$ cat src/rtl/sipo_capture_sfr.sv
// sipo_capture_sfr: serial-in / parallel-out capture register with a holding register.
//
// Bits are shifted into an internal shift register on each shift_en. When SIZE bits have
// been taken, the assembled word is copied into the holding register Q and valid is raised.
// The shift register keeps capturing while Q waits for the consumer to pulse rd.
//
// Ports:
//   clk        clock, all state updates on the rising edge
//   rst_n      asynchronous active-low reset
//   clr        synchronous clear of all state, highest priority
//   shift_en   sample sdi on this edge
//   sdi        serial data in
//   msb_first  1: left shift, sdi enters bit 0; 0: right shift, sdi enters bit SIZE-1
//   rd         consumer acknowledge of Q, ignored while valid = 0
//   Q          last completed word
//   valid      Q holds an unread word
//   overrun    sticky flag, a completed word was lost
//   bit_cnt    bits captured so far in the current word
//
// Configuration macro SIPO_OVERRUN_PROTECT_EN:
//   defined   - a word completing while Q is unread is dropped and overrun is set
//   undefined - such a word overwrites Q, valid stays 1 and overrun is tied to 0

module sipo_capture_sfr #(
  parameter int unsigned SIZE = 32
) (
  input  logic                     clk,
  input  logic                     rst_n,
  input  logic                     clr,
  input  logic                     shift_en,
  input  logic                     sdi,
  input  logic                     msb_first,
  input  logic                     rd,
  output logic [SIZE-1:0]          Q,
  output logic                     valid,
  output logic                     overrun,
  output logic [$clog2(SIZE)-1:0]  bit_cnt
);

  localparam int unsigned CW = $clog2(SIZE);
  localparam logic [CW-1:0] CntMax = CW'(SIZE - 1);

`ifdef SIPO_OVERRUN_PROTECT_EN
  localparam bit Protect = 1'b1;
`else
  localparam bit Protect = 1'b0;
`endif

  logic [SIZE-1:0] sr_q, sr_d;
  logic [SIZE-1:0] q_q, q_d;
  logic [CW-1:0]   cnt_q, cnt_d;
  logic            valid_q, valid_d;
  logic            complete;
  logic            load;
  logic            ack;

  assign complete = shift_en && (cnt_q == CntMax);
  assign ack      = rd && valid_q;
  // A completed word reaches Q unless an unread word is being protected.
  assign load     = complete && (!valid_q || rd || !Protect);

  always_comb begin
    sr_d    = sr_q;
    cnt_d   = cnt_q;
    q_d     = q_q;
    valid_d = valid_q;

    if (shift_en) begin
      if (msb_first) begin
        sr_d = {sr_q[SIZE-2:0], sdi};
      end else begin
        sr_d = {sdi, sr_q[SIZE-1:1]};
      end
      cnt_d = complete ? '0 : cnt_q + 1'b1;
    end

    if (load) begin
      // Post-shift value so the bit sampled on this edge is part of the word.
      q_d     = sr_d;
      valid_d = 1'b1;
    end else if (ack && !complete) begin
      valid_d = 1'b0;
    end

    if (clr) begin
      sr_d    = '0;
      cnt_d   = '0;
      q_d     = '0;
      valid_d = 1'b0;
    end
  end

  always_ff @(posedge clk or negedge rst_n) begin
    if (!rst_n) begin
      sr_q    <= '0;
      cnt_q   <= '0;
      q_q     <= '0;
      valid_q <= 1'b0;
    end else begin
      sr_q    <= sr_d;
      cnt_q   <= cnt_d;
      q_q     <= q_d;
      valid_q <= valid_d;
    end
  end

`ifdef SIPO_OVERRUN_PROTECT_EN
  logic ovr_q, ovr_d;

  always_comb begin
    ovr_d = ovr_q;
    if (clr) begin
      ovr_d = 1'b0;
    end else if (complete && valid_q && !rd) begin
      ovr_d = 1'b1;
    end
  end

  always_ff @(posedge clk or negedge rst_n) begin
    if (!rst_n) begin
      ovr_q <= 1'b0;
    end else begin
      ovr_q <= ovr_d;
    end
  end

  assign overrun = ovr_q;
`else
  assign overrun = 1'b0;
`endif

  assign Q       = q_q;
  assign valid   = valid_q;
  assign bit_cnt = cnt_q;

endmodule
$ cat config.mk
export PLATFORM = asap7
export DESIGN_NAME = sipo_capture_sfr
export DESIGN_NICKNAME = d
export VERILOG_FILES = /design/src/rtl/sipo_capture_sfr.sv
export SDC_FILE = /design/constraint.sdc
export NUM_CORES = 1
export LEC_CHECK = 0
export ABC_AREA = 1
export BUFFER_PORTS_ARGS = -buffer_cell BUFx2_ASAP7_75t_R
export CORE_ASPECT_RATIO = 1.4
export CORE_MARGIN = 1.5
export CORE_UTILIZATION = 40
export CORNER = BC
export DETAILED_ROUTE_END_ITERATION = 16
export HOLD_SLACK_MARGIN = 3.0
export PLACE_DENSITY = 0.7
export SLEW_MARGIN = 20
export SYNTH_ARGS = -nofsm -noshare
export SYNTH_HDL_FRONTEND = slang
export SYNTH_SLANG_ARGS = --single-unit
$ cat constraint.sdc
# times in ps, capacitances in fF
create_clock -name clk -period 210 [get_ports clk]
set_clock_uncertainty 5 [all_clocks]
set_input_delay 10.5 -clock clk [delete_from_list [all_inputs] [get_ports clk]]
set_output_delay 10.5 -clock clk [all_outputs]
set_load 1 [all_outputs]
==> results.cfg, run 1 <==
[floorplanning]
core-area_um2 = 138
initial_utilization_pct = 40.8
dieArea_um2 = 221
die_h_um = 17.0
chipWidth_um = 13.0
io-pin-count = 46
rows = 51

[clocking]
cts_resized = 0
cts-root-buf = BUFx4
cts_tree = done
clk_latency_ps = 46
cts-htree-levels = 3
max-clock-path-buffers = 2
cts_num_sinks = 70
postCtsSetupBuffers = 0
clkTransAtPathRegs_ps = 16
cts_buffers = 9

[logic_synthesis]
yosys_warnings = 1
avgSynthCellArea_um2 = 0.146
yosysSeqAreaShare_pct = 47.3
netlist.area_leader.share_pct = 47.3
syn_area_um2 = 56.1
synth-seq-cells = 70
synth_area_leader_cell = DFFASRHQNx1
synth.area.top_cells = DFFASRHQNx1 (47%), AOI21x1 (14%), AOI211x1 (10%), AO21x1 (5.6%), INVx1 (5.6%)
ys_types = 23
syn_inst = 385

[setup_path]
cp_max_fo = 19
arrival_ps = 208
start_kind = register
cp_data_required_time_ps = 237
worst_setup_path_end_kind = register
critPathKind = register to register

[power]
p_sw_share_pct = 33.0
p_sw_uw = 324
power_frac_comb_pct = 23.4
power_density_mw_per_mm2 = 14600
leakagePower_uw = 0.0271
pwr-share-seq_pct = 41.0
ir_worst_vdd_uv = 3930
clkPwrFrac_pct = 35.6
p_int_uw = 658

[timing]
hold_viol = 0
fmax_ghz = 5.52
setup_tns_ps = 0
worst_slew_pin_slew_ps = 151
slew_headroom_pct = 52.9
slew_viol_final = 0
period_share_pct = 86.3
setup_violations = 0
rsz0062_at_grt = false
fin_crit_ps = 181

[drt]
drt_iter0_drc = 89
antenna_left = 0
routed_wl_um = 1010
wire_per_inst_um = 1.63
drt_drc_violations_left = 0
first_pass_iters = 3
via_per_inst = 5.80
vias = 3578

[grt]
grt_pass1_vias = 3583
grt_max_degree = 66
grt_overflow = 0
grt_pass1_wl_um = 1730
track_usage_pct = 5.97

[layout]
nFillCells = 684
design_area_um2 = 67.3
antenna_cells = 0
layout_common_cells = INVx1 (72), DFFASRHQNx1 (70), TIEHIx1 (70)
area_growth_pct = 19.9
final_common_cell = INVx1
drive_above_1_share_pct = 24.5
final_nets = 517

[placement]
finalWeightedCongestion = 0.528
dp_hpwl_um = 712
postPlaceCellArea_um2 = 64.7
portBuffers = 44

[min_path]
hold_class = input pin to register

[job]
cap_violations = 0

[run_status]
status = finished clean
## sequential cells by signal, indices dropped and copies added, names as in the netlist
name and flops:
sr_q 32, bit_cnt 5, valid 1, Q 32
## final cells by class
| type | instances | area (um2) | area share, % |
|---|---|---|---|
| Sequential cell | 70 | 26.5 | 39.4 |
| Multi-Input combinational cell | 213 | 24.0 | 35.7 |
| Timing Repair Buffer | 70 | 5.64 | 8.38 |
| Inverter | 75 | 3.35 | 4.98 |
| Tie cell | 71 | 3.11 | 4.61 |
| Tap cell | 102 | 2.97 | 4.42 |
| Clock buffer | 16 | 1.69 | 2.51 |
## critical path, stage by stage, from the launching register on
cell and delay [ps]:
DFFASRHQNx1 56, NOR2x1 17, NAND2x1 11, OAI21x1 12, BUFx3 31, AOI21x1 14
NOR2x1 10
## power groups by stage
stage / registers [uW] / logic, uW / clock network [uW]
after CTS: 403 / 232 / 355
after detailed placement: 412 / 227 / 0
after floorplan: 409 / 173 / 0
after global routing: 404 / 246 / 370
after global placement: 411 / 225 / 0
final: 403 / 230 / 349
## worst paths after layout
path	slack (ps)	depth (start not counted)	start	endpoint
max	29	6	bit_cnt[0]	Q[18]
max in group asynchronous	140	6	rst_n	Q[7]
min in group asynchronous	10	5	rst_n	bit_cnt[2]
min	8	5	clr	valid
min reg2reg	41	1	bit_cnt[3]	bit_cnt[3]
max reg2reg	29	6	bit_cnt[0]	Q[18]
## metrics by stage
step                setup WS [ps]  hold slack (ps)  std cells  total power (uW)  utilization (%)
CTS                          32.3             3.24        616               989             48.9
floorplan                    44.7            -11.4        454               582                -
detailed placement           35.5             21.1        588               638             47.0
global route                 23.4             5.07        617              1020             48.9
global placement             38.0             20.9        588               636             47.0
finish                       28.8             7.75        617               982             48.9
## metal layers
metal	global-route usage, %	part of all wire [%]	up-vias	wire (um)
M7	0	0	-	0
M1	-	-	1406	-
M5	1.84	2.8	0	28
M6	0	0	0	0
M4	1.96	7.6	36	76
M3	12.7	54	161	541
M2	12.5	36	1975	361
## Yosys cell counts
cell         instances
NOR2x2               2
AO21x1              36
AND2x2              30
OR2x2                1
BUFx6f               3
NOR2x1              36
INVx4                1
OA21x2               1
NAND2x2              1
AND3x1               2
TIEHIx1              1
DFFASRHQNx1         70
BUFx3                8
INVx2                2
INVx1               72
AOI21x1             67
TIELOx1              1
NAND3x2              1
NOR3x2               1
BUFx2               14
AOI211x1            32
NAND2x1              2
OAI21x1              1
## repair_timing
item / 4_1_cts / 5_1_grt
endpoints found under the hold margin: 79 / 1
hold buffers: 12 / 1
setup endpoints to repair: 0 / 0
## logic make-up after synthesis
logic type | Yosys count | share of synthesized area [%]
DFF | 70 | 47.3
AOI/OAI and AO/OA | 137 | 29.9
buffers and inverters | 100 | 9.82
other | 2 | 0.156
and+or+nand+nor | 76 | 12.9
Note: power is estimated with default switching activity, not from simulation.
==> run 2: changes to the inputs <==
--- a/config.mk
+++ b/config.mk
@@ -13,7 +13,7 @@
 export CORNER = BC
 export DETAILED_ROUTE_END_ITERATION = 16
 export HOLD_SLACK_MARGIN = 3.0
-export PLACE_DENSITY = 0.7
+export PLACE_DENSITY = 0.72
 export SLEW_MARGIN = 20
 export SYNTH_ARGS = -nofsm -noshare
 export SYNTH_HDL_FRONTEND = slang
==> constraint.sdc (replaced) <==
# times in ps, capacitances in fF
create_clock -name clk -period 150 [get_ports clk]
set_clock_uncertainty 5 [all_clocks]
set_input_delay 7.5 -clock clk [delete_from_list [all_inputs] [get_ports clk]]
set_output_delay 7.5 -clock clk [all_outputs]
set_load 1 [all_outputs]
==> results.cfg, run 2 (same netlist as run 1, synthesis figures left out) <==
[layout]
final_nets = 536
drive_above_1_share_pct = 27.5
layout_common_cells = DFFASRHQNx1 (70), TIEHIx1 (70), INVx1 (70)
antenna_cells = 0
area_growth_pct = 23.5
design_area_um2 = 69.3
fin_util_pct = 50.4
nFillCells = 701

[clocking]
clk_latency_ps = 48
cts-htree-levels = 3
max-clock-path-buffers = 2
clkTransAtPathRegs_ps = 18
cts-root-buf = BUFx4
cts_buffers = 9
cts_tree = done
cts_num_sinks = 70

[placement]
pre_cts_ws_ps = -5.26
dp_hpwl_um = 761
portBuffers = 44
postPlaceCellArea_um2 = 66.0
finalWeightedCongestion = 0.525

[timing]
slew_headroom_pct = 74.1
setup_violations = 35
hold_viol = 0
worst_slew_pin_slew_ps = 83.0
fmax_ghz = 6.16
period_share_pct = 108
slew_viol_final = 0
fin_crit_ps = 162
rsz0062_at_grt = true
setup_slack_ps = -12.4

[min_path]
min_from = rd
whs_path_depth = 6
hold_class = input pin to register
hold_end = valid

[setup_path]
crit_chain = BUFx3 -> NOR3x2 -> NAND3x2 -> BUFx12f -> AOI21x1 -> NOR2x1
slowest_stage = DFFASRHQNx1
cp_max_fo = 17
reg2reg_slack_ps = -12
start_kind = register
crit_start = bit_cnt[1]
r2r.worst_path.cells = 6
r2r_start = bit_cnt[1]
critPathKind = register to register
worst_setup_path_end_kind = register
rr_endpoint = Q[15]
arrival_ps = 191
max_stage_delay_ps = 47
cp_data_required_time_ps = 179

[drt]
via_per_inst = 5.78
antenna_left = 0
first_pass_iters = 3
vias = 3677
drt_drc_violations_left = 0
routed_wl_um = 1050
drt_iter0_drc = 83
wire_per_inst_um = 1.65

[floorplanning]
io-pin-count = 46
initial_utilization_pct = 40.8
dieArea_um2 = 221
rows = 51
core-area_um2 = 138
chipWidth_um = 13.0
die_h_um = 17.0

[grt]
grt_max_degree = 34
use_m3_pct = 13.4
grt_overflow = 0
grt_pass1_vias = 3648
use_m2_pct = 12.4
grt_pass1_wl_um = 1740
track_usage_pct = 6.12
grt_busiest_layer = M3
grt_use_m4_pct = 1.98

[power]
power.total_uw = 1380
power_density_mw_per_mm2 = 20000
ir_worst_vdd_uv = 5740
leakagePower_uw = 0.0298

[job]
cap_violations = 0

[run_status]
violations = negative setup slack
status = complete, but fails checks
-- run 2: cell count changes in the layout (fill, tap and decap cells not counted), moves of 2 or more --
cell / delta
INVx4: +3
INVx1: -2
BUFx3: +11
INVx2: +2
BUFx6f: +4
-- run 2: critical path, delay by kind of cell, from the launching register on --
family                 cells  cell delay [ps]
AOI/OAI and AO/OA          1               10
DFF                        1               47
buffers and inverters      2               40
and+or+nand+nor            3               41
-- run 2: metrics by stage --
| step | cells | setup TNS, ps | hold slack, ps |
|---|---|---|---|
| detailed placement | 600 | -110 | 15.3 |
| global route | 636 | -493 | 4.31 |
| CTS | 633 | -271 | 3.29 |
| floorplan | 454 | -442 | -14.4 |
| global placement | 600 | -84.5 | 15.2 |
| finish | 636 | -358 | 5.61 |
-- run 2: timing repair --
item / CTS / global route
resized for setup: 2 / 5
cloned: 0 / 1
hold endpoints to repair: 88 / 1
hold buffers: 16 / 1
setup endpoints to repair: 36 / 38
pin swaps: 0 / 14
setup buffers: 1 / 1
-- run 2: worst max-delay path by stage --
stage | to | slack [ps] | cells after the start
floorplan | Q[10] | -15 | 6
global placement | Q[1] | -4 | 6
detailed placement | Q[21] | -5 | 6
CTS | Q[21] | -10 | 6
global route | Q[16] | -16 | 6
finish | Q[15] | -12 | 6
-- run 2: layout make-up --
class                      instances  area [um2]  share of cell area [%]
timing repair buffer              89        7.67                    11.1
inverter                          75        3.38                    4.88
tie                               71        3.11                    4.48
clock inverter                     4       0.365                   0.526
tap                              102        2.97                    4.29
clock buffer                      12        1.30                    1.87
sequential                        70        26.5                    38.3
multi-input combinational        213        24.0                    34.6
-- run 2: power breakdown --
group | internal [uW] | leakage (uW) | switching (uW) | total (uW)
logic | 134 | 0.0210 | 200 | 334
registers | 534 | 0.00754 | 26.8 | 561
clock network | 222 | 0.00128 | 268 | 490
total | 890 | 0.0298 | 494 | 1380
-- run 2: metal layers --
layer	wire (um)	vias to the layer above
M3	571	150
M5	29	0
M6	0	0
M7	0	-
M4	79	38
M1	-	1445
M2	370	2044
==> run 3: changes to the inputs <==
--- a/config.mk
+++ b/config.mk
@@ -13,6 +13,7 @@
 export CORNER = BC
 export DETAILED_ROUTE_END_ITERATION = 16
 export HOLD_SLACK_MARGIN = 3.0
+export MAX_ROUTING_LAYER = M5
 export PLACE_DENSITY = 0.72
 export SLEW_MARGIN = 20
 export SYNTH_ARGS = -nofsm -noshare
==> results.cfg, run 3 (same netlist as run 1, synthesis figures left out) <==
[run_status]
status = complete, but fails checks
violations = negative setup slack

[drt]
wl_m4_um = 81
antenna_left = 0
wire_per_inst_um = 1.63
first_pass_iters = 2
via_per_inst = 5.83
vias = 3697
wl_m2_um = 378
routed_wl_um = 1040
drt_iter0_drc = 86
drt_drc_violations_left = 0
m3_length_um = 541

[power]
clkPwrFrac_pct = 36.9
power_density_mw_per_mm2 = 20500
power_frac_comb_pct = 23.6
pwr-share-seq_pct = 39.6
p_sw_share_pct = 34.7
p_int_uw = 925
leakagePower_uw = 0.0293
ir_worst_vdd_uv = 7650
p_sw_uw = 492

[job]
cap_violations = 0

[layout]
final_nets = 534
design_area_um2 = 69.2
area_growth_pct = 23.2
antenna_cells = 0
fin_util_pct = 50.3
drive_above_1_share_pct = 27.4
nFillCells = 712
layout_common_cells = DFFASRHQNx1 (70), TIEHIx1 (70), INVx1 (69)

[timing]
setup_slack_ps = -13.2
setup_violations = 34
setup_tns_ps = -333
worst_slew_pin_slew_ps = 87.0
fin_crit_ps = 163
fmax_ghz = 6.13
slew_viol_final = 0
slew_headroom_pct = 72.8
rsz0062_at_grt = true
period_share_pct = 109
hold_viol = 0

[placement]
finalWeightedCongestion = 0.553
dp_hpwl_um = 762
postPlaceCellArea_um2 = 66.0
portBuffers = 44

[floorplanning]
core-area_um2 = 138
io-pin-count = 46
initial_utilization_pct = 40.8
rows = 51
dieArea_um2 = 221
die_h_um = 17.0
chipWidth_um = 13.0

[setup_path]
r2r_start = bit_cnt[0]
max_stage_delay_ps = 47
crit_chain = BUFx3 -> NOR3x2 -> NAND3x2 -> BUFx6f -> AOI21x1 -> NOR2x1
reg2reg_slack_ps = -13
crit_start = bit_cnt[0]
slowest_stage = DFFASRHQNx1
path_buf_inv = 2
cp_max_fo = 16
critPathKind = register to register
worst_setup_path_end_kind = register
cp_top_family = flip-flops
cp_data_required_time_ps = 178
start_kind = register
arrival_ps = 191

[min_path]
min_from = shift_en
hold_class = input pin to register

[clocking]
max-clock-path-buffers = 2
cts_tree = done
cts-htree-levels = 3
cts_buffers = 9
cts-root-buf = BUFx4
cts_num_sinks = 70
clk_latency_ps = 47
clkTransAtPathRegs_ps = 19

[grt]
track_usage_pct = 7.85
grt_pass1_wl_um = 1720
grt_pass1_vias = 3568
grt_max_degree = 34
grt_overflow = 0
[run 3: changes by cell type in the layout (fill, tap and decap cells not counted), sizes merged]
cell  previous run  this run
BUF            101        99
[run 3: routing by layer]
metal | part of all wire (%) | track usage [%]
M6 | 0 | -
M4 | 7.8 | 1.80
M7 | 0 | -
M3 | 52 | 12.7
M2 | 36 | 12.9
M5 | 3.4 | 1.93
[run 3: cell type report]
| cell class | instances | area, um2 | area share (%) |
|---|---|---|---|
| Tap cell | 102 | 2.97 | 4.30 |
| Tie cell | 71 | 3.11 | 4.49 |
| Multi-Input combinational cell | 213 | 24.0 | 34.7 |
| Clock inverter | 4 | 0.335 | 0.485 |
| Timing Repair Buffer | 87 | 7.35 | 10.6 |
| Clock buffer | 12 | 1.46 | 2.11 |
| Inverter | 75 | 3.40 | 4.91 |
| Sequential cell | 70 | 26.5 | 38.4 |
[run 3: metrics by stage]
stage | instances | hold slack (ps) | setup WS (ps) | total power, uW
after floorplan | 454 | -14.4 | -15.0 | 815
after global placement | 600 | 15.3 | -4.28 | 897
after detailed placement | 600 | 15.2 | -6.35 | 902
after CTS | 633 | 3.23 | -9.86 | 1430
after global routing | 634 | 3.88 | -15.5 | 1470
final | 634 | 3.79 | -13.2 | 1420
[run 3: final timing paths]
kind | end | cells after the start
max | Q[18] | 6
min | bit_cnt[0] | 5
max reg2reg | Q[18] | 6
min reg2reg | Q[14] | 3
max in group asynchronous | sr_q[31] | 5
min in group asynchronous | Q[15] | 5
[run 3: power groups by stage]
stage | Clock [uW] | Combinational, uW | Sequential (uW)
after floorplan | 0 | 242 | 573
after global placement | 0 | 323 | 574
after detailed placement | 0 | 327 | 574
after CTS | 528 | 337 | 561
after global routing | 548 | 356 | 563
final | 523 | 334 | 561
[run 3: repair_timing]
item | in CTS | in global routing
resized for setup | 3 | 2
setup buffers | 1 | 1
pin swaps | 0 | 4
endpoints found under the hold margin | 88 | 0
setup endpoints to repair | 36 | 37
hold buffers | 16 | 0
[run 3: tightest hold or removal path, stage by stage]
cell	delay, ps
BUFx2	10
BUFx2	17
NAND2x2	14
NOR2x1	7
AO21x1	13
